`src/rtl/tt_bus_pkg.sv`:
```
// Shared constants for the TinyTapeout pin-bus responder: FSM encodings,
// address width, pin bit positions and the parity helper.
package tt_bus_pkg;

  localparam int ADDR_W = 3;

  localparam logic [1:0] ST_IDLE    = 2'd0;
  localparam logic [1:0] ST_CAPTURE = 2'd1;
  localparam logic [1:0] ST_ACK     = 2'd2;

  // ui_in bit positions
  localparam int REQ_BIT = 7;
  localparam int WE_BIT  = 6;
  localparam int PAR_BIT = 5;

  // uo_out bit positions
  localparam int ACK_BIT = 0;
  localparam int ERR_BIT = 1;

  // Even parity over data plus parity bit: the XOR of all nine bits must be 0.
  function automatic logic even_parity_ok(input logic [8:0] v);
    return ~(^v);
  endfunction

endpackage

```
`src/rtl/tt_pin_bus_responder_if.sv`:
```
// TinyTapeout user-pin bundle between the host MCU (master) and the
// register-file responder (slave).
interface tt_pin_bus_responder_if;
  // Handshake: host raises ui_in[7] (req) with we/addr/data held stable;
  // responder raises uo_out[0] (ack) once the command is done; host drops req,
  // responder drops ack. uio_out is valid only while uio_oe == 8'hFF.
  logic [7:0] ui_in;
  logic [7:0] uio_in;
  logic [7:0] uio_out;
  logic [7:0] uio_oe;
  logic [7:0] uo_out;

  modport master (
    output ui_in, uio_in,
    input  uio_out, uio_oe, uo_out
  );

  modport slave (
    input  ui_in, uio_in,
    output uio_out, uio_oe, uo_out
  );
endinterface

```
`src/rtl/tt_sync2.sv`:
```
// Two-flop synchronizer with synchronous active-low reset for one async bit.
module tt_sync2 (
  input  logic clk,
  input  logic rst_n,
  input  logic d,
  output logic q
);
  logic req_s1;
  logic req_s2;

  always_ff @(posedge clk) begin
    if (!rst_n) begin
      req_s1 <= 1'b0;
      req_s2 <= 1'b0;
    end else begin
      req_s1 <= d;
      req_s2 <= req_s1;
    end
  end

  assign q = req_s2;
endmodule

```
`src/rtl/tt_pin_bus_responder.sv`:
```
// 4-phase req/ack register-file responder behind the TinyTapeout user pins.
// Optional write parity checking is compiled in with `define BUS_PARITY_EN.
module tt_pin_bus_responder
  import tt_bus_pkg::*;
#(
  parameter logic [7:0] ID_VALUE  = 8'hA5,
  parameter int         REG_COUNT = 8
) (
  input  logic                   clk,
  input  logic                   rst_n,
  tt_pin_bus_responder_if.slave  bus,
  output logic [1:0]             dbg_state
);
  localparam logic [ADDR_W-1:0] ID_ADDR = ADDR_W'(REG_COUNT - 1);

  logic              req_s2;
  logic [1:0]        state;
  logic              we_q;
  logic [ADDR_W-1:0] last_addr_q;
  logic [2:0]        count_q;
  logic              err_q;
  logic [7:0]        rdata_q;
  logic [7:0]        regs [REG_COUNT];

  logic              cmd_we;
  logic [ADDR_W-1:0] cmd_addr;
  logic              parity_ok;
  logic              ack;

  tt_sync2 u_req_sync (
    .clk   (clk),
    .rst_n (rst_n),
    .d     (bus.ui_in[REQ_BIT]),
    .q     (req_s2)
  );

  assign cmd_we   = bus.ui_in[WE_BIT];
  assign cmd_addr = bus.ui_in[ADDR_W-1:0];

`ifdef BUS_PARITY_EN
  logic unused_pins;
  assign unused_pins = ^bus.ui_in[4:3];
  assign parity_ok   = even_parity_ok({bus.uio_in, bus.ui_in[PAR_BIT]});
`else
  logic unused_pins;
  assign unused_pins = ^bus.ui_in[5:3];
  assign parity_ok   = 1'b1;
`endif

  // All command effects land on the edge that leaves CAPTURE, so a reset on
  // that same edge drops a pending write.
  always_ff @(posedge clk) begin
    if (!rst_n) begin
      state       <= ST_IDLE;
      we_q        <= 1'b0;
      last_addr_q <= '0;
      count_q     <= '0;
      err_q       <= 1'b0;
      rdata_q     <= '0;
      for (int i = 0; i < REG_COUNT; i++) regs[i] <= '0;
    end else begin
      case (state)
        ST_IDLE: begin
          if (req_s2) state <= ST_CAPTURE;
        end
        ST_CAPTURE: begin
          we_q        <= cmd_we;
          last_addr_q <= cmd_addr;
          count_q     <= count_q + 3'd1;
          if (cmd_we) begin
            if (!parity_ok) err_q <= 1'b1;
            else if (cmd_addr != ID_ADDR) regs[cmd_addr] <= bus.uio_in;
          end else begin
            rdata_q <= (cmd_addr == ID_ADDR) ? ID_VALUE : regs[cmd_addr];
          end
          state <= ST_ACK;
        end
        ST_ACK: begin
          if (!req_s2) state <= ST_IDLE;
        end
        default: state <= ST_IDLE;
      endcase
    end
  end

  assign ack         = (state == ST_ACK);
  assign bus.uio_out = rdata_q;
  assign bus.uio_oe  = (ack && !we_q) ? 8'hFF : 8'h00;

  always_comb begin
    bus.uo_out          = 8'h00;
    bus.uo_out[ACK_BIT] = ack;
    bus.uo_out[ERR_BIT] = err_q;
    bus.uo_out[4:2]     = last_addr_q;
    bus.uo_out[7:5]     = count_q;
  end

  assign dbg_state = state;
endmodule

```
`src/flat_wrapper.sv`:
```
// flat-port wrapper written by rule: the top's interface ports become plain ports
module tt_pin_bus_responder_flat import tt_bus_pkg::*;
#(
  parameter logic [7:0] ID_VALUE  = 8'hA5,
  parameter int         REG_COUNT = 8
)
  (clk, rst_n, dbg_state, bus_ui_in, bus_uio_in, bus_uio_out, bus_uio_oe, bus_uo_out);
  tt_pin_bus_responder_if bus_i ();
  input  logic clk;
  input  logic rst_n;
  output logic [1:0] dbg_state;
  input wire logic [$bits(bus_i.ui_in)-1:0] bus_ui_in;
  input wire logic [$bits(bus_i.uio_in)-1:0] bus_uio_in;
  output wire logic [$bits(bus_i.uio_out)-1:0] bus_uio_out;
  output wire logic [$bits(bus_i.uio_oe)-1:0] bus_uio_oe;
  output wire logic [$bits(bus_i.uo_out)-1:0] bus_uo_out;
  assign bus_i.ui_in = bus_ui_in;
  assign bus_i.uio_in = bus_uio_in;
  assign bus_uio_out = bus_i.uio_out;
  assign bus_uio_oe = bus_i.uio_oe;
  assign bus_uo_out = bus_i.uo_out;
  tt_pin_bus_responder #(.ID_VALUE(ID_VALUE), .REG_COUNT(REG_COUNT)) u_core (.clk(clk), .rst_n(rst_n), .bus(bus_i), .dbg_state(dbg_state));
endmodule
```
`config.mk`:
```
export PLATFORM = ihp-sg13g2
export DESIGN_NAME = tt_pin_bus_responder_flat
export DESIGN_NICKNAME = d
export VERILOG_FILES = /design/src/rtl/tt_bus_pkg.sv /design/src/rtl/tt_pin_bus_responder_if.sv /design/src/rtl/tt_sync2.sv /design/src/rtl/tt_pin_bus_responder.sv /design/src/flat_wrapper.sv
export SDC_FILE = /design/constraint.sdc
export NUM_CORES = 1
export LEC_CHECK = 0
export ABC_AREA = 0
export BUFFER_PORTS_ARGS = -buffer_cell sg13g2_buf_2
export CELL_PAD_IN_SITES_DETAIL_PLACEMENT = 1
export CELL_PAD_IN_SITES_GLOBAL_PLACEMENT = 1
export CORE_UTILIZATION = 34
export CTS_CLUSTER_DIAMETER = 100
export DETAILED_ROUTE_END_ITERATION = 16
export HOLD_SLACK_MARGIN = 0.1
export PLACE_DENSITY = 0.65
export SLEW_MARGIN = 25
export SYNTH_ARGS = -nofsm -noshare
export SYNTH_HDL_FRONTEND = slang
export SYNTH_SLANG_ARGS = --single-unit
```
`constraint.sdc`:
```
create_clock -name clk -period 1 [get_ports clk]
set_input_delay 0.2 -clock clk [delete_from_list [all_inputs] [get_ports clk]]
set_output_delay 0.2 -clock clk [all_outputs]
set_load 0.005 [all_outputs]
```
## After elaboration in Yosys (flattened, before gate mapping)

Memories as Yosys holds them, arrays and structs flattened.
Cells that the tools add are included.

- Flip-flop bits (word level): 19
- Bits in writable memories: 64
- Memories: 1
- Output and inout bits: 26
- Input bits: 18

- Multiplexer cells: 14
- Add/subtract/negate cells: 1
- Reductions and logical operators: 6
- Bitwise operators: 1
- Equality and inequality tests: 6

Memory list:

| memory | depth | bits a word | rd ports | clocked after Yosys merged registers in | write ports | RTL line | RTL |
|---|---|---|---|---|---|---|---|
| u_core.regs | 8 | 8 | 1 | 0 | 8 | tt_pin_bus_responder.sv:23 | `logic [7:0] regs [REG_COUNT];` |

Operator list:

| kind | number |
|---|---|
| two-way mux 8 bit | 3 |
| OR reduction 8 bit | 1 |
| two-way mux 1 bit | 7 |
| one-hot mux 2 bit (3 select lines) | 1 |
| two-way mux 2 bit | 2 |
| != test 2 bit, second input constant | 2 |
| AND reduction 2 bit | 2 |
| adder 3 x 1 -> 3 bit, second input constant | 1 |
| equality test 3 bit, second input constant | 1 |
| two-way mux 3 bit | 1 |
| != test 3 bit, second input constant | 1 |
| equality test 2 x 1 -> 1 bit, second input constant | 1 |
| equality test 2 bit, second input constant | 1 |
| logical NOT 2 bit | 1 |
| logical AND 1 bit | 1 |
| logical NOT 1 bit | 1 |
| NOT 1 bit | 1 |

## Logic depth before layout (Yosys ltp)

Gate-level depths: netlist (run 1).

- Depth in word-level cells: 8
- Gate-level depth with buffers: 6

## By module

A second synthesis (run 1) with hierarchy kept.

- Cells, all modules: 400
- Area, all modules: 6914.6 µm²

Modules (own cells, without submodules):

| module | seq. area each (µm²) | instances | cells an instance | area each (µm²) |
|---|---|---|---|---|
| tt_pin_bus_responder | 3576.2 | 1 | 395 | 6791.2 |
| tt_sync2 | 98.0 | 1 | 5 | 123.4 |

## Worst setup path after synthesis (run 1)

Ideal clock, no wire load.

- Path kind: register -> register
- Start: reg u_core.state[1], in the netlist u_core.dbg_state[1]
- End: mem u_core.regs[5][7]
- Arrival: 0.875 ns
- Setup slack: -0.002 ns
- Library setup time: 0.127 ns
- Path buffers: 1
- Cell stages (with the launch flop): 6
- Cells stage by stage: dfrbpq_1 > nand2b_2 > nor4_2 > buf_8 > nand2_1 > o21ai_1

RTL lines:

| what | RTL line | RTL |
|---|---|---|
| start: declaration | tt_pin_bus_responder.sv:17 | `logic [1:0] state;` |
| start signal: assignment | tt_pin_bus_responder.sv:54 | `state <= ST_IDLE;` |
| start signal: assignment | tt_pin_bus_responder.sv:64 | `if (req_s2) state <= ST_CAPTURE;` |
| start signal: assignment | tt_pin_bus_responder.sv:76 | `state <= ST_ACK;` |
| end: declaration | tt_pin_bus_responder.sv:23 |  |

## Final worst setup path (run 1)

- Start: reg u_core.state[1], in the netlist u_core.dbg_state[1]
- End: out bus_uio_oe[4]

- Cells in the longest elaborated chain, start to end: 3

Ends and longest elaborated chain:

| what | RTL line | RTL |
|---|---|---|
| equality test 2 bit | tt_pin_bus_responder.sv:86 | `assign ack = (state == ST_ACK);` |
| logical AND 1 bit | tt_pin_bus_responder.sv:88 | `assign bus.uio_oe = (ack && !we_q) ? 8'hFF : 8'h00;` |
| two-way mux 8 bit | tt_pin_bus_responder.sv:88 |  |
| end: declaration | flat_wrapper.sv:15 | `output wire logic [$bits(bus_i.uio_oe)-1:0] bus_uio_oe;` |

No other way between the ends.

==> results of run 1 <==
cell families after synthesis:
logic type / after synthesis / share of synthesized area [%]
compound gates: 77 / 10.60
xor+xnor: 3 / 0.6285
flops: 75 / 53.03
buf+inv: 40 / 5.394
simple gates: 155 / 19.30
mux: 37 / 10.84
other cells: 2 / 0.2095
synth_stat cells:
cell type / instances / area (µm²)
a21o_1: 2 / 25.40
a21oi_1: 24 / 217.7
a221oi_1: 4 / 58.06
a22oi_1: 4 / 43.39
and2_1: 45 / 408.2
buf_1: 20 / 145.2
buf_2: 8 / 72.58
buf_4: 2 / 29.03
buf_8: 4 / 94.35
dfrbpq_1: 75 / 3674
inv_1: 6 / 32.66
mux2_1: 33 / 598.8
mux4_1: 4 / 152.4
nand2_1: 72 / 522.5
nand2_2: 2 / 21.77
nand2b_1: 4 / 36.29
nand2b_2: 1 / 14.52
nand3_1: 4 / 36.29
nand3b_1: 2 / 25.40
nor2_1: 7 / 50.80
nor2b_1: 10 / 90.72
nor3_1: 1 / 9.072
nor3_2: 1 / 16.33
nor4_2: 4 / 87.09
o21ai_1: 43 / 390.1
or2_1: 2 / 18.14
tiehi: 1 / 7.258
tielo: 1 / 7.258
xnor2_1: 2 / 29.03
xor2_1: 1 / 14.52
worst max-delay path: cells and delay by family (launching register included):
| family | cells | cell delay (ns) |
|---|---|---|
| AND/OR/NAND/NOR | 2 | 0.27 |
| buffers and inverters | 2 | 0.20 |
| flip-flops | 1 | 0.18 |
routing by layer:
layer / wire length, µm / vias up / global-route usage (%)
Metal4: 70 / 0 / 0
Metal1: - / 1666 / -
Metal2: 8425 / 1404 / 16.18
Metal5: 0 / - / 0
Metal3: 6307 / 10 / 10.41
worst paths after layout:
check | end | depth (start not counted) | slack [ns] | startpoint
worst max-delay path | bus_uio_oe[4] | 4 | -0.15 | u_core.dbg_state[1]
worst min-delay path | u_core.regs[5][4] | 3 | 0.12 | bus_uio_in[4]
worst max register to register | u_core.regs[0][2] | 9 | -0.15 | u_core.dbg_state[1]
worst min register to register | u_core.u_req_sync.q | 1 | 0.27 | u_core.u_req_sync.req_s1
flip-flops by register name, indices dropped and copies added, names as in the netlist:
register	count
u_core.we_q	1
u_core.u_req_sync.q	1
u_core.last_addr_q	3
u_core.dbg_state	2
u_core.regs	56
u_core.bus.uio_out	8
u_core.count_q	3
u_core.u_req_sync.req_s1	1
what timing repair did:
action | 4_1_cts | 5_1_grt
hold buffers | 1 | 0
pin swaps | 6 | 8
resized for setup | 23 | 38
endpoints found under the setup margin | 48 | 80
endpoints found under the hold margin | 1 | 0
setup buffers | 11 | 7
power groups by stage:
| stage | Combinational, mW | Sequential, mW | Clock, mW |
|---|---|---|---|
| floorplan | 0.161 | 4.13 | 0 |
| global placement | 0.308 | 4.13 | 0 |
| detailed placement | 0.312 | 4.13 | 0 |
| CTS | 0.325 | 4.10 | 3.47 |
| global route | 0.378 | 4.10 | 3.58 |
| finish | 0.340 | 4.10 | 3.41 |
through the flow:
step / area (µm²) / power (mW)
2_1_floorplan: 7493 / 4.292
3_3_place_gp: 8263 / 4.439
3_5_place_dp: 8263 / 4.443
4_1_cts: 9241 / 7.890
5_1_grt: 9509 / 8.052
6_report: 9509 / 7.843
area by class of cell:
class | instances | area share [%]
Clock buffer | 17 | 7.880
Clock inverter | 5 | 0.2862
Inverter | 6 | 0.3434
Multi-Input combinational cell | 272 | 31.48
Sequential cell | 75 | 38.64
Tie cell | 76 | 5.800
Timing Repair Buffer | 128 | 15.57
==> out/metrics.cfg, run 1 <==
[timing]
setup_viol=80
finalWorstSetupSlack_ns=-0.1539
rsz0062_at_grt=true
fin_worst_skew_ns=0.007779
timing.final.crit_share_pct=115.4
fmax_mhz=866.6
hold_slack_ns=0.1243
worstMarginPinSlew_ns=0.2106
layout_min_cycle_time_ns=1.154
max-slew-margin-rel_pct=91.60
hold_viol=0
drv_slew=0
fin_tns_setup_ns=-6.888
drv_fanout=1

[global_route]
grt_use_total_pct=6.499
grt_pass1_vias=3467
antenna_found_initial=0
grt_overflow_total=0
grt_start_max_net_pins=17
grt_pass1_wl_mm=22.96

[yosys]
synth_seq_cells=75
synth.distinct_cells=30
yosysWarnings=1
synthCells=389
netlist_area_um2=6929
seq_area_frac_synth_pct=53.03
avgSynthCellArea_um2=17.81

[layout]
finish.utilization_pct=47.85
multi_input_area_um2=2994
stdcell_count=579
n_antenna_cell=0
final_cell_mix=dfrbpq_1 (75), tiehi (75), buf_2 (63)
register_area_um2=3674
fin_nets=594
drive_above_1_share_pct=25.56
areaGrowthSynthToFinish_pct=37.23
fill_cells=1332

[routing]
vias=3080
viasPerCell=5.320
drc=0
drtPass1Iterations=4
routed_wl_mm=14.80
drt_iter0_markers=85
ant_nets=0
wl_per_cell_um=25.57

[cts]
clk_pin_slew_ns=0.03
clock_path_buffers=2
numCtsBuffers=17
clock_latency_ns=0.30
htreeDepth=4
cts.sinks=75
cts_tree=done
root_buffer=buf_8

[die]
dieArea_um2=31600
core_area_um2=19870
dieHeight_um=177.8
ioPinCount=44
initial_core_util_pct=34.87
nWellTaps=0
rows=37
die_x_um=177.8

[placement]
place_ws_ns=-0.1464
place_congestion=0.4471
dp_hpwl_mm=10.76
port_buffers=39
placed_cells=541

[critical_path]
slowest_delay_ns=0.18
endpoint_kind=primary output
crit_type=reg2out
cp_data_required_time_ns=0.80
crit_path_cell_trace=buf_2 -> nor2b_2 -> nor2b_2 -> buf_2
critPathLaunchType=register
cp_max_fo=8
critPathArrivalTime_ns=0.95
cp_slowest_cell=dfrbpq_1

[job]
cap_violations=0

[power_and_ir_drop]
p_sw_share_pct=15.32
p_leak_nw=662.8
p_comb_share_pct=4.3
internal_power_mw=6.641
power.density_nw_per_um2=824.8
pwr-share-seq_pct=52.2
power_frac_clock_pct=43.4
ir_drop_v=0.01490
switchingPower_mw=1.202

[run_status]
outcome=finished with violations
violations=max-fanout violations, negative setup slack

[min_path]
hold_class=in2reg

(Power assumes the default switching activity.)
==> run 2, diff against run 1 <==
SYNTH_HIERARCHICAL = 1   (was default)
==> out/metrics.cfg, run 2 <==
[timing]
max-slew-margin-rel_pct=93.08  ; was 91.60%
setup_viol=50  ; was 80
drv_slew=0  ; unchanged
fmax_mhz=870.4  ; was 866.6 MHz
hold_viol=0  ; unchanged
rsz0062_at_grt=true  ; unchanged
worstMarginPinSlew_ns=0.1734  ; was 0.2106 ns
timing.final.crit_share_pct=114.9  ; was 115.4%
hold_slack_ns=0.1220  ; was 0.1243 ns
finalWorstSetupSlack_ns=-0.1489  ; was -0.1539 ns
layout_min_cycle_time_ns=1.149  ; was 1.154 ns
fin_worst_skew_ns=0.007619  ; was 0.007779 ns
drv_fanout=1  ; unchanged

[yosys]
synthTopCellsByCount=nand2_1 (77), dfrbpq_1 (75), o21ai_1 (51)  ; was dfrbpq_1 (75), nand2_1 (72), and2_1 (45)
yosysTopAreaCell=dfrbpq_1  ; unchanged
netlist.area_leader.share_pct=53.14  ; was 53.03%
synth.distinct_cells=28  ; was 30
ys.flop_type=dfrbpq_1  ; unchanged
synth.most_common_cell=nand2_1  ; was dfrbpq_1
avgSynthCellArea_um2=17.29  ; was 17.81 µm²
synthCells=400  ; was 389
synth_area_leaders=dfrbpq_1 (53%), mux2_1 (8.1%), nand2_1 (8.1%), o21ai_1 (6.7%), and2_1 (5.5%)  ; was dfrbpq_1 (53%), mux2_1 (8.6%), nand2_1 (7.5%), and2_1 (5.9%), o21ai_1 (5.6%)
synth_seq_cells=75  ; unchanged
yosysWarnings=5  ; was 1
seq_area_frac_synth_pct=53.14  ; was 53.03%
netlist_area_um2=6915  ; was 6929 µm²

[critical_path]
cp_max_fo=8  ; unchanged
crit_path_cell_trace=buf_8 -> nor2b_2 -> nor2b_2 -> buf_2  ; was buf_2 -> nor2b_2 -> nor2b_2 -> buf_2
critPathLaunchType=register  ; unchanged
crit_top_cell=nor2b_2
crit_type=reg2out  ; unchanged
cp_data_required_time_ns=0.80  ; about the same
endpoint_kind=primary output  ; unchanged
critPathArrivalTime_ns=0.95  ; about the same
cp_slowest_cell=dfrbpq_2  ; was dfrbpq_1
slowest_delay_ns=0.19  ; was 0.18 ns

[routing]
drt_iter0_markers=113  ; was 85
drc=0  ; unchanged
viasPerCell=5.211  ; was 5.320
wl_per_cell_um=24.35  ; was 25.57 µm
routed_wl_mm=14.69  ; was 14.80 mm
vias=3142  ; was 3080
drtPass1Iterations=4  ; unchanged
ant_nets=0  ; unchanged

[layout]
areaGrowthSynthToFinish_pct=41.09  ; was 37.23%
drive_above_1_share_pct=25.54  ; was 25.56%
n_antenna_cell=0  ; unchanged
largest_register_ffs=56  ; unchanged
final_cell_area_um2=9756  ; was 9509 µm²
fin_nets=608  ; was 594
mostFrequentLayoutCell=tiehi
largest_register=u_core/regs  ; was u_core.regs
final_cell_mix=tiehi (75), dfrbpq_1 (74), buf_2 (61)  ; was dfrbpq_1 (75), tiehi (75), buf_2 (63)
finish.utilization_pct=49.10  ; was 47.85%
stdcell_count=603  ; was 579

[cts]
htreeDepth=4  ; unchanged
numCtsBuffers=17  ; unchanged
cts.sinks=75  ; unchanged
clk_pin_slew_ns=0.03  ; about the same
cts_tree=done  ; unchanged
root_buffer=buf_8  ; unchanged
clock_latency_ns=0.30  ; about the same
clock_path_buffers=2  ; unchanged

[global_route]
grt_pass1_vias=3497  ; was 3467
grt_use_total_pct=6.521  ; was 6.499%
grt_pass1_wl_mm=23.03  ; was 22.96 mm
antenna_found_initial=0  ; unchanged
grt_start_max_net_pins=17  ; unchanged
grt_overflow_total=0  ; unchanged

[power_and_ir_drop]
power.density_nw_per_um2=822.5  ; was 824.8 nW/µm²
p_leak_nw=645.6  ; was 662.8 nW
ir_drop_v=0.02177  ; was 0.01490 V

[placement]
port_buffers=39  ; unchanged
dp_hpwl_mm=10.75  ; was 10.76 mm
placed_cells=553  ; was 541
dpl_cell_area_um2=8286  ; was 8263 µm²
place_ws_ns=-0.1765  ; was -0.1464 ns
place_congestion=0.4522  ; was 0.4471

[die]
core_area_um2=19870  ; unchanged
dieHeight_um=177.6  ; was 177.8 µm
initial_core_util_pct=34.80  ; was 34.87%
nWellTaps=0  ; unchanged
dieArea_um2=31550  ; was 31600 µm²
die_x_um=177.6  ; was 177.8 µm
rows=37  ; unchanged
ioPinCount=44  ; unchanged

[run_status]
violations=max-fanout violations, negative setup slack  ; unchanged
outcome=finished with violations  ; unchanged

[min_path]
hold_class=in2reg  ; unchanged

[job]
cap_violations=0  ; unchanged

## run 2: cell types whose count changed after synthesis, moves of 2 or more
cell,before,now
o21ai_1,43,51
nand2b_1,4,10
buf_1,20,25
nand2_1,72,77
buf_2,8,4
and2_1,45,42
nand3b_1,2,5
nor2_1,7,4
a21oi_1,24,22
buf_8,4,2
mux2_1,33,31
mux4_1,4,2
nor2b_1,10,8
## run 2: cell type report
type                    count  area [µm²]
repair buffers            131        1617
tie cells                  76       551.6
fillers                  1331       10120
clock inverters             5       27.22
multi-input cells         282        3025
inverters                   7       38.10
clock buffers              27       821.9
flip-flops and latches     75        3676
## run 2: final timing paths
kind                            start             endpoint  slack (ns)  cells after the start
max reg2reg       u_core/dbg_state[1]    u_core/regs[6][1]       -0.07                      7
min reg2reg  u_core/u_req_sync/req_s1  u_core/u_req_sync/q        0.27                      1
max               u_core/dbg_state[1]        bus_uio_oe[6]       -0.15                      4
min                     bus_uio_in[5]    u_core/regs[0][5]        0.12                      3
## run 2: power by group
part	internal (mW)	switching [mW]	total, mW
Combinational	0.144	0.194	0.338
Sequential	4.09	0.00762	4.10
Clock	2.52	1.07	3.59
Total	6.75	1.27	8.02
## run 2: kinds of logic (layout without fill, tap and decap cells)
logic type	after synthesis	in the layout	share of synthesized area (%)
XOR/XNOR	3	3	0.6298
other	3	76	0.3149
multiplexers	33	33	9.237
buffers and inverters	40	170	4.802
AO/OA/AOI/OAI	83	83	11.47
AND/OR/NAND/NOR	163	163	20.41
flip-flops	75	75	53.14
## run 2: repair_timing
action                                  in CTS  in global routing
setup buffers                                8                 11
gates resized for setup                     58                 24
hold buffers                                 1                  1
pin swaps                                    9                  5
hold endpoints to repair                     1                  1
endpoints found under the setup margin      71                 74
## run 2: metrics by stage
| stage | TNS, ns | total power [mW] |
|---|---|---|
| finish | -2.831 | 8.024 |
| global route | -6.839 | 8.265 |
| CTS | -2.217 | 8.079 |
| detailed placement | -4.794 | 4.441 |
| global placement | -3.651 | 4.438 |
| floorplan | -0.5520 | 4.288 |
## run 2: worst max-delay path, delay by kind of cell (launching register included)
kind / cells / cell delay, ns
DFF: 1 / 0.19
buffers and inverters: 2 / 0.19
and+or+nand+nor: 2 / 0.28
## run 2: layer usage
metal	track usage (%)	vias to the layer above	wire length [µm]
Metal1	-	1717	-
Metal2	16.32	1396	8157
Metal3	10.38	29	6319
Metal4	0	0	208
Metal5	0	-	0
